**src/rtl/demux_pkg.sv**
```systemverilog
// Shared constants and FSM state type for the 1-to-4 stream demultiplexer.
package demux_pkg;

    localparam int unsigned NUM_CH = 4;
    localparam int unsigned SEL_W  = 2;

    typedef enum logic {
        IDLE = 1'b0,
        BUSY = 1'b1
    } state_t;

endpackage

```
**src/rtl/stream_fifo2.sv**
```systemverilog
// Two-entry first-in first-out buffer with a registered head; used once per output channel.
module stream_fifo2 #(
    parameter int unsigned WIDTH = 9,
    parameter int unsigned DEPTH = 2
) (
    input  logic             clk,
    input  logic             rst_n,
    input  logic             push,
    input  logic             pop,
    input  logic [WIDTH-1:0] din,
    output logic             full,
    output logic             empty,
    output logic [WIDTH-1:0] dout
);

    logic [WIDTH-1:0] head;
    logic [WIDTH-1:0] tail;
    logic [1:0]       count;
    logic             do_push;
    logic             do_pop;

    assign full    = (count == 2'(DEPTH));
    assign empty   = (count == 2'd0);
    assign dout    = head;
    assign do_push = push & ~full;
    assign do_pop  = pop & ~empty;

    // Head always holds the oldest entry; tail is only meaningful when count is 2.
    always_ff @(posedge clk or negedge rst_n) begin
        if (!rst_n) begin
            head  <= '0;
            tail  <= '0;
            count <= 2'd0;
        end else begin
            unique case ({do_push, do_pop})
                2'b10: begin
                    if (count == 2'd0) head <= din;
                    else               tail <= din;
                    count <= count + 2'd1;
                end
                2'b01: begin
                    head  <= tail;
                    count <= count - 2'd1;
                end
                2'b11: begin
                    // A push needs a free slot, so only count==1 reaches here.
                    head <= din;
                end
                default: ;
            endcase
        end
    end

endmodule

```
**src/rtl/stream_demux_1x4.sv**
```systemverilog
// Routes packets from one input stream to one of four buffered output channels,
// holding the channel chosen by the first beat for the remainder of the packet.
module stream_demux_1x4
    import demux_pkg::*;
#(
    parameter int unsigned DATA_W     = 8,
    parameter int unsigned FIFO_DEPTH = 2
) (
    input  logic                     clk,
    input  logic                     rst_n,
    input  logic                     in_valid,
    output logic                     in_ready,
    input  logic [DATA_W-1:0]        in_data,
    input  logic [SEL_W-1:0]         in_sel,
    input  logic                     in_last,
    output logic [NUM_CH-1:0]        out_valid,
    input  logic [NUM_CH-1:0]        out_ready,
    output logic [NUM_CH*DATA_W-1:0] out_data,
    output logic [NUM_CH-1:0]        out_last,
    output logic                     busy,
    output logic [SEL_W-1:0]         cur_sel
);

    state_t            state;
    logic [SEL_W-1:0]  sel_q;
    logic [SEL_W-1:0]  target;
    logic              accept;
    logic [NUM_CH-1:0] push;
    logic [NUM_CH-1:0] pop;
    logic [NUM_CH-1:0] full;
    logic [NUM_CH-1:0] empty;
    logic [DATA_W:0]   head [NUM_CH];

    assign target    = (state == IDLE) ? in_sel : sel_q;
    // Only the target FIFO's fullness gates acceptance; out_ready never reaches in_ready.
    assign in_ready  = ~full[target];
    assign accept    = in_valid & in_ready;
    assign out_valid = ~empty;
    assign pop       = out_valid & out_ready;
    assign busy      = (state == BUSY);
    assign cur_sel   = sel_q;

    always_comb begin
        push = '0;
        for (int unsigned i = 0; i < NUM_CH; i++) begin
            push[i] = accept && (target == SEL_W'(i));
        end
    end

    always_comb begin
        out_data = '0;
        out_last = '0;
        for (int unsigned i = 0; i < NUM_CH; i++) begin
            out_data[i*DATA_W +: DATA_W] = head[i][DATA_W-1:0];
            out_last[i]                  = head[i][DATA_W];
        end
    end

    for (genvar k = 0; k < NUM_CH; k++) begin : g_ch
        stream_fifo2 #(
            .WIDTH (DATA_W + 1),
            .DEPTH (FIFO_DEPTH)
        ) u_fifo (
            .clk   (clk),
            .rst_n (rst_n),
            .push  (push[k]),
            .pop   (pop[k]),
            .din   ({in_last, in_data}),
            .full  (full[k]),
            .empty (empty[k]),
            .dout  (head[k])
        );
    end

    always_ff @(posedge clk or negedge rst_n) begin
        if (!rst_n) begin
            state <= IDLE;
            sel_q <= '0;
        end else if (accept) begin
            if (state == IDLE) sel_q <= in_sel;
            state <= in_last ? IDLE : BUSY;
        end
    end

endmodule

```
**config.mk**
```make
export PLATFORM = ihp-sg13g2
export DESIGN_NAME = stream_demux_1x4
export DESIGN_NICKNAME = d
export VERILOG_FILES = /design/src/rtl/demux_pkg.sv /design/src/rtl/stream_fifo2.sv /design/src/rtl/stream_demux_1x4.sv
export SDC_FILE = /design/constraint.sdc
export NUM_CORES = 1
export LEC_CHECK = 0
export BUFFER_PORTS_ARGS = -buffer_cell sg13g2_buf_2
export CORE_ASPECT_RATIO = 0.6
export CORE_MARGIN = 20
export CORE_UTILIZATION = 42
export CTS_BUF_LIST = sg13g2_buf_8
export DETAILED_ROUTE_END_ITERATION = 6
export PLACE_DENSITY = 0.61
export SYNTH_ARGS = -nofsm -noshare
export SYNTH_HDL_FRONTEND = slang
export SYNTH_SLANG_ARGS = --single-unit
```
**constraint.sdc**
```tcl
create_clock -name clk -period 2.8 [get_ports clk]
set_input_delay 0.28 -clock clk [delete_from_list [all_inputs] [get_ports clk]]
set_output_delay 0.28 -clock clk [all_outputs]
set_load 0.05 [all_outputs]
```
== Word level (Yosys, flattened, before mapping) ==
Index checks and enable logic that the tools add are counted.
Storage, ports and cells
  flip-flop bits (word level): 83
  latch bits: 0
  bits in writable memories: 0
  ROM bits: 0
  bits of input ports: 18
  output and inout bits: 44
  logic and storage cells: 107
  memories kept: 0
Cells by class
  $add $sub $neg: 8
  $mul: 0
  divide/modulo/power cells: 0
  order comparisons: 1
  eq/ne operators: 23
  shift operators: 0
  mux-type cells: 16
  bitwise logic cells: 20
  reduce and logical (&&, ||, !) cells: 25
Operator list (number)
  one-hot mux 9 bit (3 select lines): 4
  2-to-1 mux 9 bit: 4
  == test 2 bit (second input constant): 14
  one-hot mux 2 bit (2 select lines): 4
  AND reduction 2 bit: 8
  nonzero test 3 bit: 4
  == test 2 x 1 -> 1 bit (second input constant): 5
  logical NOT 2 bit: 5
  AND 1 bit: 9
  inverter 1 bit: 9
  adder 2 x 1 -> 2 bit (second input constant): 4
  != test 2 x 1 -> 1 bit (second input constant): 4
  nonzero test 2 bit: 4
  subtractor 2 x 1 -> 2 bit (second input constant): 4
  AND 4 bit: 1
  logical AND 1 bit: 4
  inverter 4 bit: 1
  less-than comparator 2 x 3 -> 1 bit (second input constant): 1
  binary-select mux 1 bit (select 2 bit): 1
  2-to-1 mux 1 bit: 2
  2-to-1 mux 2 bit: 1

== Longest topological paths before layout ==
Gate-level depths: netlist (run 1).
  depth after elaboration: 10
  mapped depth: 7
  mapped depth without buffers: 5

== Hierarchy ==
Synthesis (run 1) repeated with hierarchy kept, for this count alone.
Second synthesis, totals
  cell total of the unflattened synthesis: 312
  area total of the unflattened synthesis: 7166.8 um2
By module, submodules not included
  stream_fifo2: times used 4, cells each 67, area an instance 1660.2 um2, sequential area each 979.8 um2
  stream_demux_1x4: times used 1, cells each 44, area an instance 526.1 um2, sequential area each 147.0 um2

== Worst setup path before layout (run 1) ==
OpenSTA, ideal clock, no wires.
  path type: register to output
  start: reg state (netlist: busy)
  end: out in_ready
  arrival: 1198 ps
  required time: 2520 ps
  path slack: 1322 ps
  cell stages (with the launch flop): 5
  path buffers: 1
  path through: dfrbpq_1 buf_8 mux2_1 mux2_1 o21ai_1
On the way
  cells in the longest elaborated chain, start to end: 4
RTL lines
  start, declared: line stream_demux_1x4.sv:24  | state_t state;
  start signal, assigned: line stream_demux_1x4.sv:81  | state <= in_last ? IDLE : BUSY;
  2-to-1 mux 2 bit
  binary-select mux 1 bit (select 2 bit): line stream_demux_1x4.sv:36  | assign in_ready = ~full[target];
  2-to-1 mux 1 bit (implied by the code): line stream_demux_1x4.sv:36
  inverter 1 bit: line stream_demux_1x4.sv:36
  end, declared: line stream_demux_1x4.sv:12  | output logic in_ready,
No other way between the ends. The select of a mux whose other input is x is not followed.

== Worst setup path in the final report (run 1) ==
Same ends and word-level chain as after synthesis.

==> impl_metrics.csv, run 1 <==
group,metric,value,unit
outcome,status,"finished with violations",
outcome,violations,"max-fanout violations",
final_layout,diodes,0,
final_layout,syn2layout_area_growth,15.6,%
yosys,yosysWarnings,1,
die,rows,26,
timing,finalSetupViolCount,0,
timing,relSlewSlack,86.0,%
timing,worstMarginPinSlew,0.351,ns
final_layout,final_cell_mix,"83 x dfrbpq_1, 66 x inv_1, 61 x buf_2",
clock_network,cts_setup_buffers,0,
clock_network,holdBufCountCts,0,
global_route,grt_pass1_vias,3335,
clock_network,cts_made_buffers,17,
global_route,grt_max_degree,17,
clock_network,htree_levels,4,
timing,post-route-min-period,1.51,ns
run,maxCapViolations,0,
final_layout,num-fill-cells,960,
global_route,grt_use_total,6.56,%
final_layout,mostFrequentLayoutCell,"dfrbpq_1",
worst_setup_path,arrival,1.23,ns
routing,vias,3084,
yosys,syn_avg_cell_area,18.9,um2
die,dieArea,0.0296,mm2
clock_network,cts-root-buf,"buf_8",
final_layout,nNetsFinal,500,
routing,routed_wl,13900,um
yosys,ys_seq_area_share,56.3,%
clock_network,tritoncts,"done",
yosys,synth_largest_area_cell,"dfrbpq_1",
die,chipHeight,142,um
worst_setup_path,cpLargestDelayFamily,"multiplexers",
placement,io_buffers,61,
worst_setup_path,crit_fanout,8,
worst_setup_path,cpMaxStageDelayCell,"mux2_1",
routing,post-route-drc-count,0,
yosys,synthesis.area,0.00722,mm2
routing,drt_iter0_drc,179,
final_layout,drive_gt1_share,17.4,%
timing,fmax,661,MHz
worst_setup_path,end_kind,"output pin",
routing,first_pass_iters,4,
die,coreArea,0.0166,mm2
timing,finalHoldViolations,0,
yosys,ys_types,31,
power,powerDensity,583,mW/mm2
yosys,synth.top_cells.by_area,"dfrbpq_1 56%, mux2_1 12%, o21ai_1 4.1%, inv_1 4.0%, a221oi_1 3.6%",
timing,drv_fanout,1,
die,chipWidth,209,um
final_layout,final_util,50.2,%
yosys,ys.flop_type,"dfrbpq_1",
clock_network,clock_latency,0.23,ns
routing,ant_nets,0,
placement,dp.cells,463,
placement,hpwl,10700,um
timing,rsz0062_at_grt,"false",
die,start_util,43.5,%
routing,post_drt_wl_per_cell,28.3,um
timing,fin_skew,0.00272,ns
timing,fin_ws,1.29,ns
clock_network,ctsResizeCount,0,
die,pin_count,62,
worst_setup_path,worstSetupPathType,"flip-flop to output pin",
placement,pre_cts_ws,1.32,ns
worst_setup_path,critPathMaxStageDelay,0.24,ns
yosys,syn-num-nets,400,
hold_path,min_path_type,"input port to flip-flop",
worst_setup_path,required,2.52,ns
final_layout,fin_cells,493,
worst_setup_path,crit_chain,"buf_1 > mux2_1 > mux2_1 > nand2_1 > o21ai_1 > buf_2",
power,finalPower,4.87,mW
power,ir_worst_vdd,8.99,mV
power,p_leak,561,nW
timing,finalCritPeriodShare,54.1,%
yosys,synth_top_area_share,56.3,%
final_layout,fin_area,0.00834,mm2
yosys,ys_seq_elements,83,
worst_setup_path,start_kind,"flip-flop",
routing,via_per_inst,6.26,
clock_network,cts.sinks,83,
clock_network,cts.clk_slew.worst_paths,0.03,ns
timing,maxSlewViolCount,0,
global_route,overflow,0,
placement,dpl_cell_area,0.00787,mm2
global_route,grt_pass1_wl,22000,um
placement,gp_congestion,0.508,
timing,holdWs,0.230,ns
yosys,syn_inst,382,
die,tap_cells,0,
timing,setup_tns,0,ns
global_route,antenna_found_initial,0,
clock_network,cts_max_path_buffers,2,
worst_setup_path,cp_common_cell,"mux2_1",
worst_setup_path,critPathBufInv,2,
==> state kept, by name, summed over array words and instances (netlist names) <==
| signal | flops |
|---|---|
| busy | 1 |
| cur_sel | 2 |
| g_ch.u_fifo.count | 8 |
| g_ch.u_fifo.dout | 36 |
| g_ch.u_fifo.tail | 36 |
==> worst paths after layout <==
kind / from / endpoint / slack [ns] / cells past startpoint
setup / recovery: busy / in_ready / 1.29 / 6
hold / removal: out_ready[0] / g_ch[0].u_fifo.count[1] / 0.23 / 2
setup reg to reg: busy / g_ch[1].u_fifo.tail[2] / 1.31 / 7
hold reg to reg: g_ch[0].u_fifo.dout[2] / g_ch[0].u_fifo.dout[2] / 0.30 / 2
max in group asynchronous: rst_n / g_ch[2].u_fifo.count[1] / 1.66 / 5
min in group asynchronous: rst_n / g_ch[1].u_fifo.tail[2] / 0.27 / 1
==> synthesized netlist by cell type, types with 3 or more instances <==
master / n
o21ai_1: 33
inv_1: 53
or2_1: 3
nand2b_1: 13
a21oi_1: 8
nor2_1: 9
nand3_1: 5
mux2_1: 48
a21oi_2: 3
a221oi_1: 18
buf_4: 3
nor2b_1: 7
a22oi_1: 19
a21o_1: 3
buf_2: 4
buf_1: 6
nor3_1: 21
and2_1: 18
dfrbpq_1: 83
nand2_1: 11
==> worst reg2reg max path, stage by stage, from the launching register on <==
cell      delay, ns
dfrbpq_1       0.18
buf_1          0.14
nand2b_1       0.12
o21ai_1        0.20
nand3_1        0.22
nand2b_1       0.15
buf_1          0.19
mux2_1         0.18
==> cells by family (layout without fill, tap and decap cells) <==
group / count (synthesis) / in the layout / share of synthesized area [%]
buf+inv: 68 / 179 / 6.13
flops: 83 / 83 / 56.3
compound gates: 84 / 84 / 12.8
simple gates: 99 / 99 / 12.7
mux: 48 / 48 / 12.1
==> power breakdown <==
part | internal, mW | total (mW) | switching [mW]
clock network | 0.456 | 0.775 | 0.319
logic | 0.572 | 1.54 | 0.970
registers | 2.35 | 2.55 | 0.204
==> per-layer routing <==
metal / share of wire, % / wire [um] / track usage, %
Metal2: 47 / 6560 / 14.1
Metal4: 0.73 / 102 / 0
Metal5: 0.050 / 7 / 0
Metal3: 52 / 7270 / 12.3
==> area by class of cell <==
class | instances | area, um2 | area share (%)
sequential | 83 | 4070 | 48.7
multi-input combinational | 231 | 2710 | 32.5
timing repair buffer | 95 | 800 | 9.59
clock buffer | 17 | 401 | 4.81
inverter | 54 | 296 | 3.55
clock inverter | 13 | 70.8 | 0.848
(Power assumes the default switching activity.)
==> inputs of run 2 (changes only) <==
Settings changed: ABC_AREA set to 1, PLACE_DENSITY 0.61 to 0.6.
Clock period 2.8 ns to 1.5 ns, I/O delays scaled along.
==> run 2 against run 1 <==
Net effect:
- the flow still finishes with violations (max-fanout violations)
- total power grew 110%
- final area increased by 12%
- sequential power rose by 89%
- die area grew 6.3%
- critical path depth up 8
- worst setup slack got worse by 1.2 ns
- synthesized cell count up 38%
- largest cell class unchanged
- largest power group unchanged
==> impl_metrics.csv, run 2 <==
group,metric,value,unit
timing,finalSetupViolCount,0,
timing,fin_skew,0.00605,ns
yosys,synth_largest_area_cell,"dfrbpq_1",
yosys,synth_top_area_share,52.0,%
power,ir_worst_vdd,26.9,mV
yosys,ys_seq_area_share,52.0,%
yosys,ys_seq_elements,83,
power,p_int,6.73,mW
final_layout,final_util,52.2,%
clock_network,htree_levels,4,
worst_setup_path,cpMaxStageDelayCell,"dfrbpq_2",
final_layout,syn2layout_area_growth,19.7,%
worst_setup_path,critPathBufInv,5,
yosys,synthesis.area,0.00782,mm2
routing,vias,3781,
clock_network,cts.clk_slew.worst_paths,0.03,ns
worst_setup_path,cpLargestDelayFamily,"simple AND/OR/NAND/NOR gates",
power,finalPower,10.2,mW
clock_network,holdBufCountCts,0,
routing,post_drt_wl_per_cell,24.3,um
die,dieArea,0.0315,mm2
routing,via_per_inst,5.58,
clock_network,cts_max_path_buffers,2,
final_layout,mostFrequentLayoutCell,"nand2_1",
timing,rsz0062_at_grt,"true",
final_layout,diodes,0,
worst_setup_path,rrSetupSlack,0.05,ns
hold_path,min_path_type,"input port to flip-flop",
timing,relSlewSlack,89.8,%
worst_setup_path,worstSetupPathType,"flip-flop to flip-flop",
worst_setup_path,crit_fanout,8,
outcome,status,"finished with violations",
routing,first_pass_iters,4,
power,swShare,34.0,%
yosys,yosysMostFrequentCell,"nand2_1",
worst_setup_path,start_kind,"flip-flop",
power,switchingPower,3.47,mW
yosys,ys.flop_type,"dfrbpq_1",
power,powerDensity,1090,mW/mm2
clock_network,cts_made_buffers,17,
final_layout,fin_cells,678,
die,chipHeight,146,um
die,tap_cells,0,
yosys,ys_types,23,
yosys,syn_avg_cell_area,14.8,um2
worst_setup_path,arrival,1.57,ns
run,maxCapViolations,0,
global_route,antenna_found_initial,0,
timing,post-route-min-period,1.45,ns
routing,post-route-drc-count,0,
clock_network,cts.sinks,83,
power,p_leak,583,nW
die,chipWidth,216,um
yosys,synth.top_cells.by_area,"dfrbpq_1 52%, nand3_1 14%, nand2_1 12%, o21ai_1 4.9%, inv_1 4.2%",
worst_setup_path,critPathMaxStageDelay,0.23,ns
power,sequentialPowerShare,47.3,%
global_route,grt_use_total,6.96,%
die,rows,27,
routing,wl_metal3,8370,um
timing,maxSlewViolCount,0,
routing,wl_metal2,7960,um
placement,io_buffers,61,
die,start_util,43.6,%
clock_network,clock_latency,0.24,ns
outcome,violations,"max-fanout violations",
routing,drt_iter0_drc,241,
die,pin_count,62,
clock_network,tritoncts,"done",
clock_network,cts-root-buf,"buf_8",
timing,holdWs,0.117,ns
power,combPwrFrac,38.3,%
power,clkPwrFrac,14.4,%
yosys,syn-num-nets,546,
yosys,yosysWarnings,1,
worst_setup_path,cp_common_cell,"nand3_1",
placement,hpwl,12500,um
global_route,overflow,0,
worst_setup_path,crit_chain,"inv_4 > nand2_2 > nand2_2 > nand3_1 > nand2_2 > nor2_2 > buf_8 > nand3_1 > buf_2 > buf_8 > buf_8 > nand3_1 > nand3_1 > nand2_1",
die,coreArea,0.0179,mm2
global_route,grt_pass1_vias,3889,
final_layout,drive_gt1_share,20.6,%
timing,drv_fanout,1,
final_layout,nNetsFinal,685,
placement,gp_congestion,0.507,
routing,route.metal4.wl,150,um
timing,finalCritPeriodShare,97.0,%
final_layout,final_cell_mix,"123 x nand2_1, 117 x nand3_1, 82 x dfrbpq_1",
timing,fmax,688,MHz
worst_setup_path,required,1.62,ns
global_route,grt_max_degree,17,
placement,dp.cells,619,
timing,worstMarginPinSlew,0.256,ns
timing,finalHoldViolations,0,
yosys,syn_inst,528,
routing,routed_wl,16500,um
worst_setup_path,end_kind,"flip-flop",
global_route,grt_pass1_wl,25100,um
yosys,yosys-top-cells-count,"130 x nand2_1, 117 x nand3_1, 83 x dfrbpq_1",
routing,ant_nets,0,
-- run 2: power groups by stage --
stage | clock network (mW) | logic, mW | registers [mW]
final | 1.47 | 3.90 | 4.82
after global routing | 1.59 | 4.26 | 4.90
after floorplan | 0 | 1.88 | 5.62
after global placement | 0 | 3.69 | 4.85
after detailed placement | 0 | 3.72 | 4.86
after CTS | 1.50 | 3.75 | 4.83
-- run 2: path summary, 6_finish.rpt --
| check | start | endpoint | depth (start not counted) |
|---|---|---|---|
| min in group asynchronous | rst_n | g_ch[3].u_fifo.tail[7] | 1 |
| max reg2reg | busy | g_ch[1].u_fifo.dout[5] | 14 |
| min reg2reg | g_ch[0].u_fifo.tail[2] | g_ch[0].u_fifo.tail[2] | 2 |
| max | busy | g_ch[1].u_fifo.dout[5] | 14 |
| min | in_data[5] | g_ch[3].u_fifo.tail[5] | 3 |
| max in group asynchronous | rst_n | g_ch[2].u_fifo.count[0] | 3 |
-- run 2: area by class of cell --
type	instances	area (um2)
Sequential cell	83	4070
Fill cell	1064	8570
Multi-Input combinational cell	350	3070
Timing Repair Buffer	153	1400
Clock buffer	17	401
Inverter	62	345
Clock inverter	13	70.8
-- run 2: per-layer routing --
metal / GRT usage (%) / up-vias / part of all wire, %
Metal2: 14.8 / 1697 / 48
Metal3: 13.1 / 40 / 51
Metal4: 0.0423 / 0 / 0.91
Metal1: - / 2044 / -
Metal5: 0 / - / 0
-- run 2: logic make-up after synthesis --
kind of cell,Yosys count,synth area share (%)
compound gates,42,4.87
xor+xnor,10,1.86
simple gates,298,32.0
flops,83,52.0
buf+inv,95,9.28
-- run 2: worst min-delay path, cell delays in order --
cell and delay (ns):
buf_2 0.08, nand2_1 0.05, o21ai_1 0.04
-- run 2: timing repair --
action                                 4_1_cts  5_1_grt
endpoints found under the hold margin        0        0
setup buffers                                0       29
setup endpoints to repair                    0       62
resized for setup                            0       26
-- run 2: through the flow --
step / setup TNS (ns) / setup WS, ns / instance area [um2]
detailed placement: 0 / 0.0435 / 8560
floorplan: 0 / 0.0304 / 7820
global route: -0.269 / -0.0399 / 9360
finish: 0 / 0.0455 / 9360
global placement: 0 / 0.102 / 8560
CTS: 0 / 0.0288 / 9030
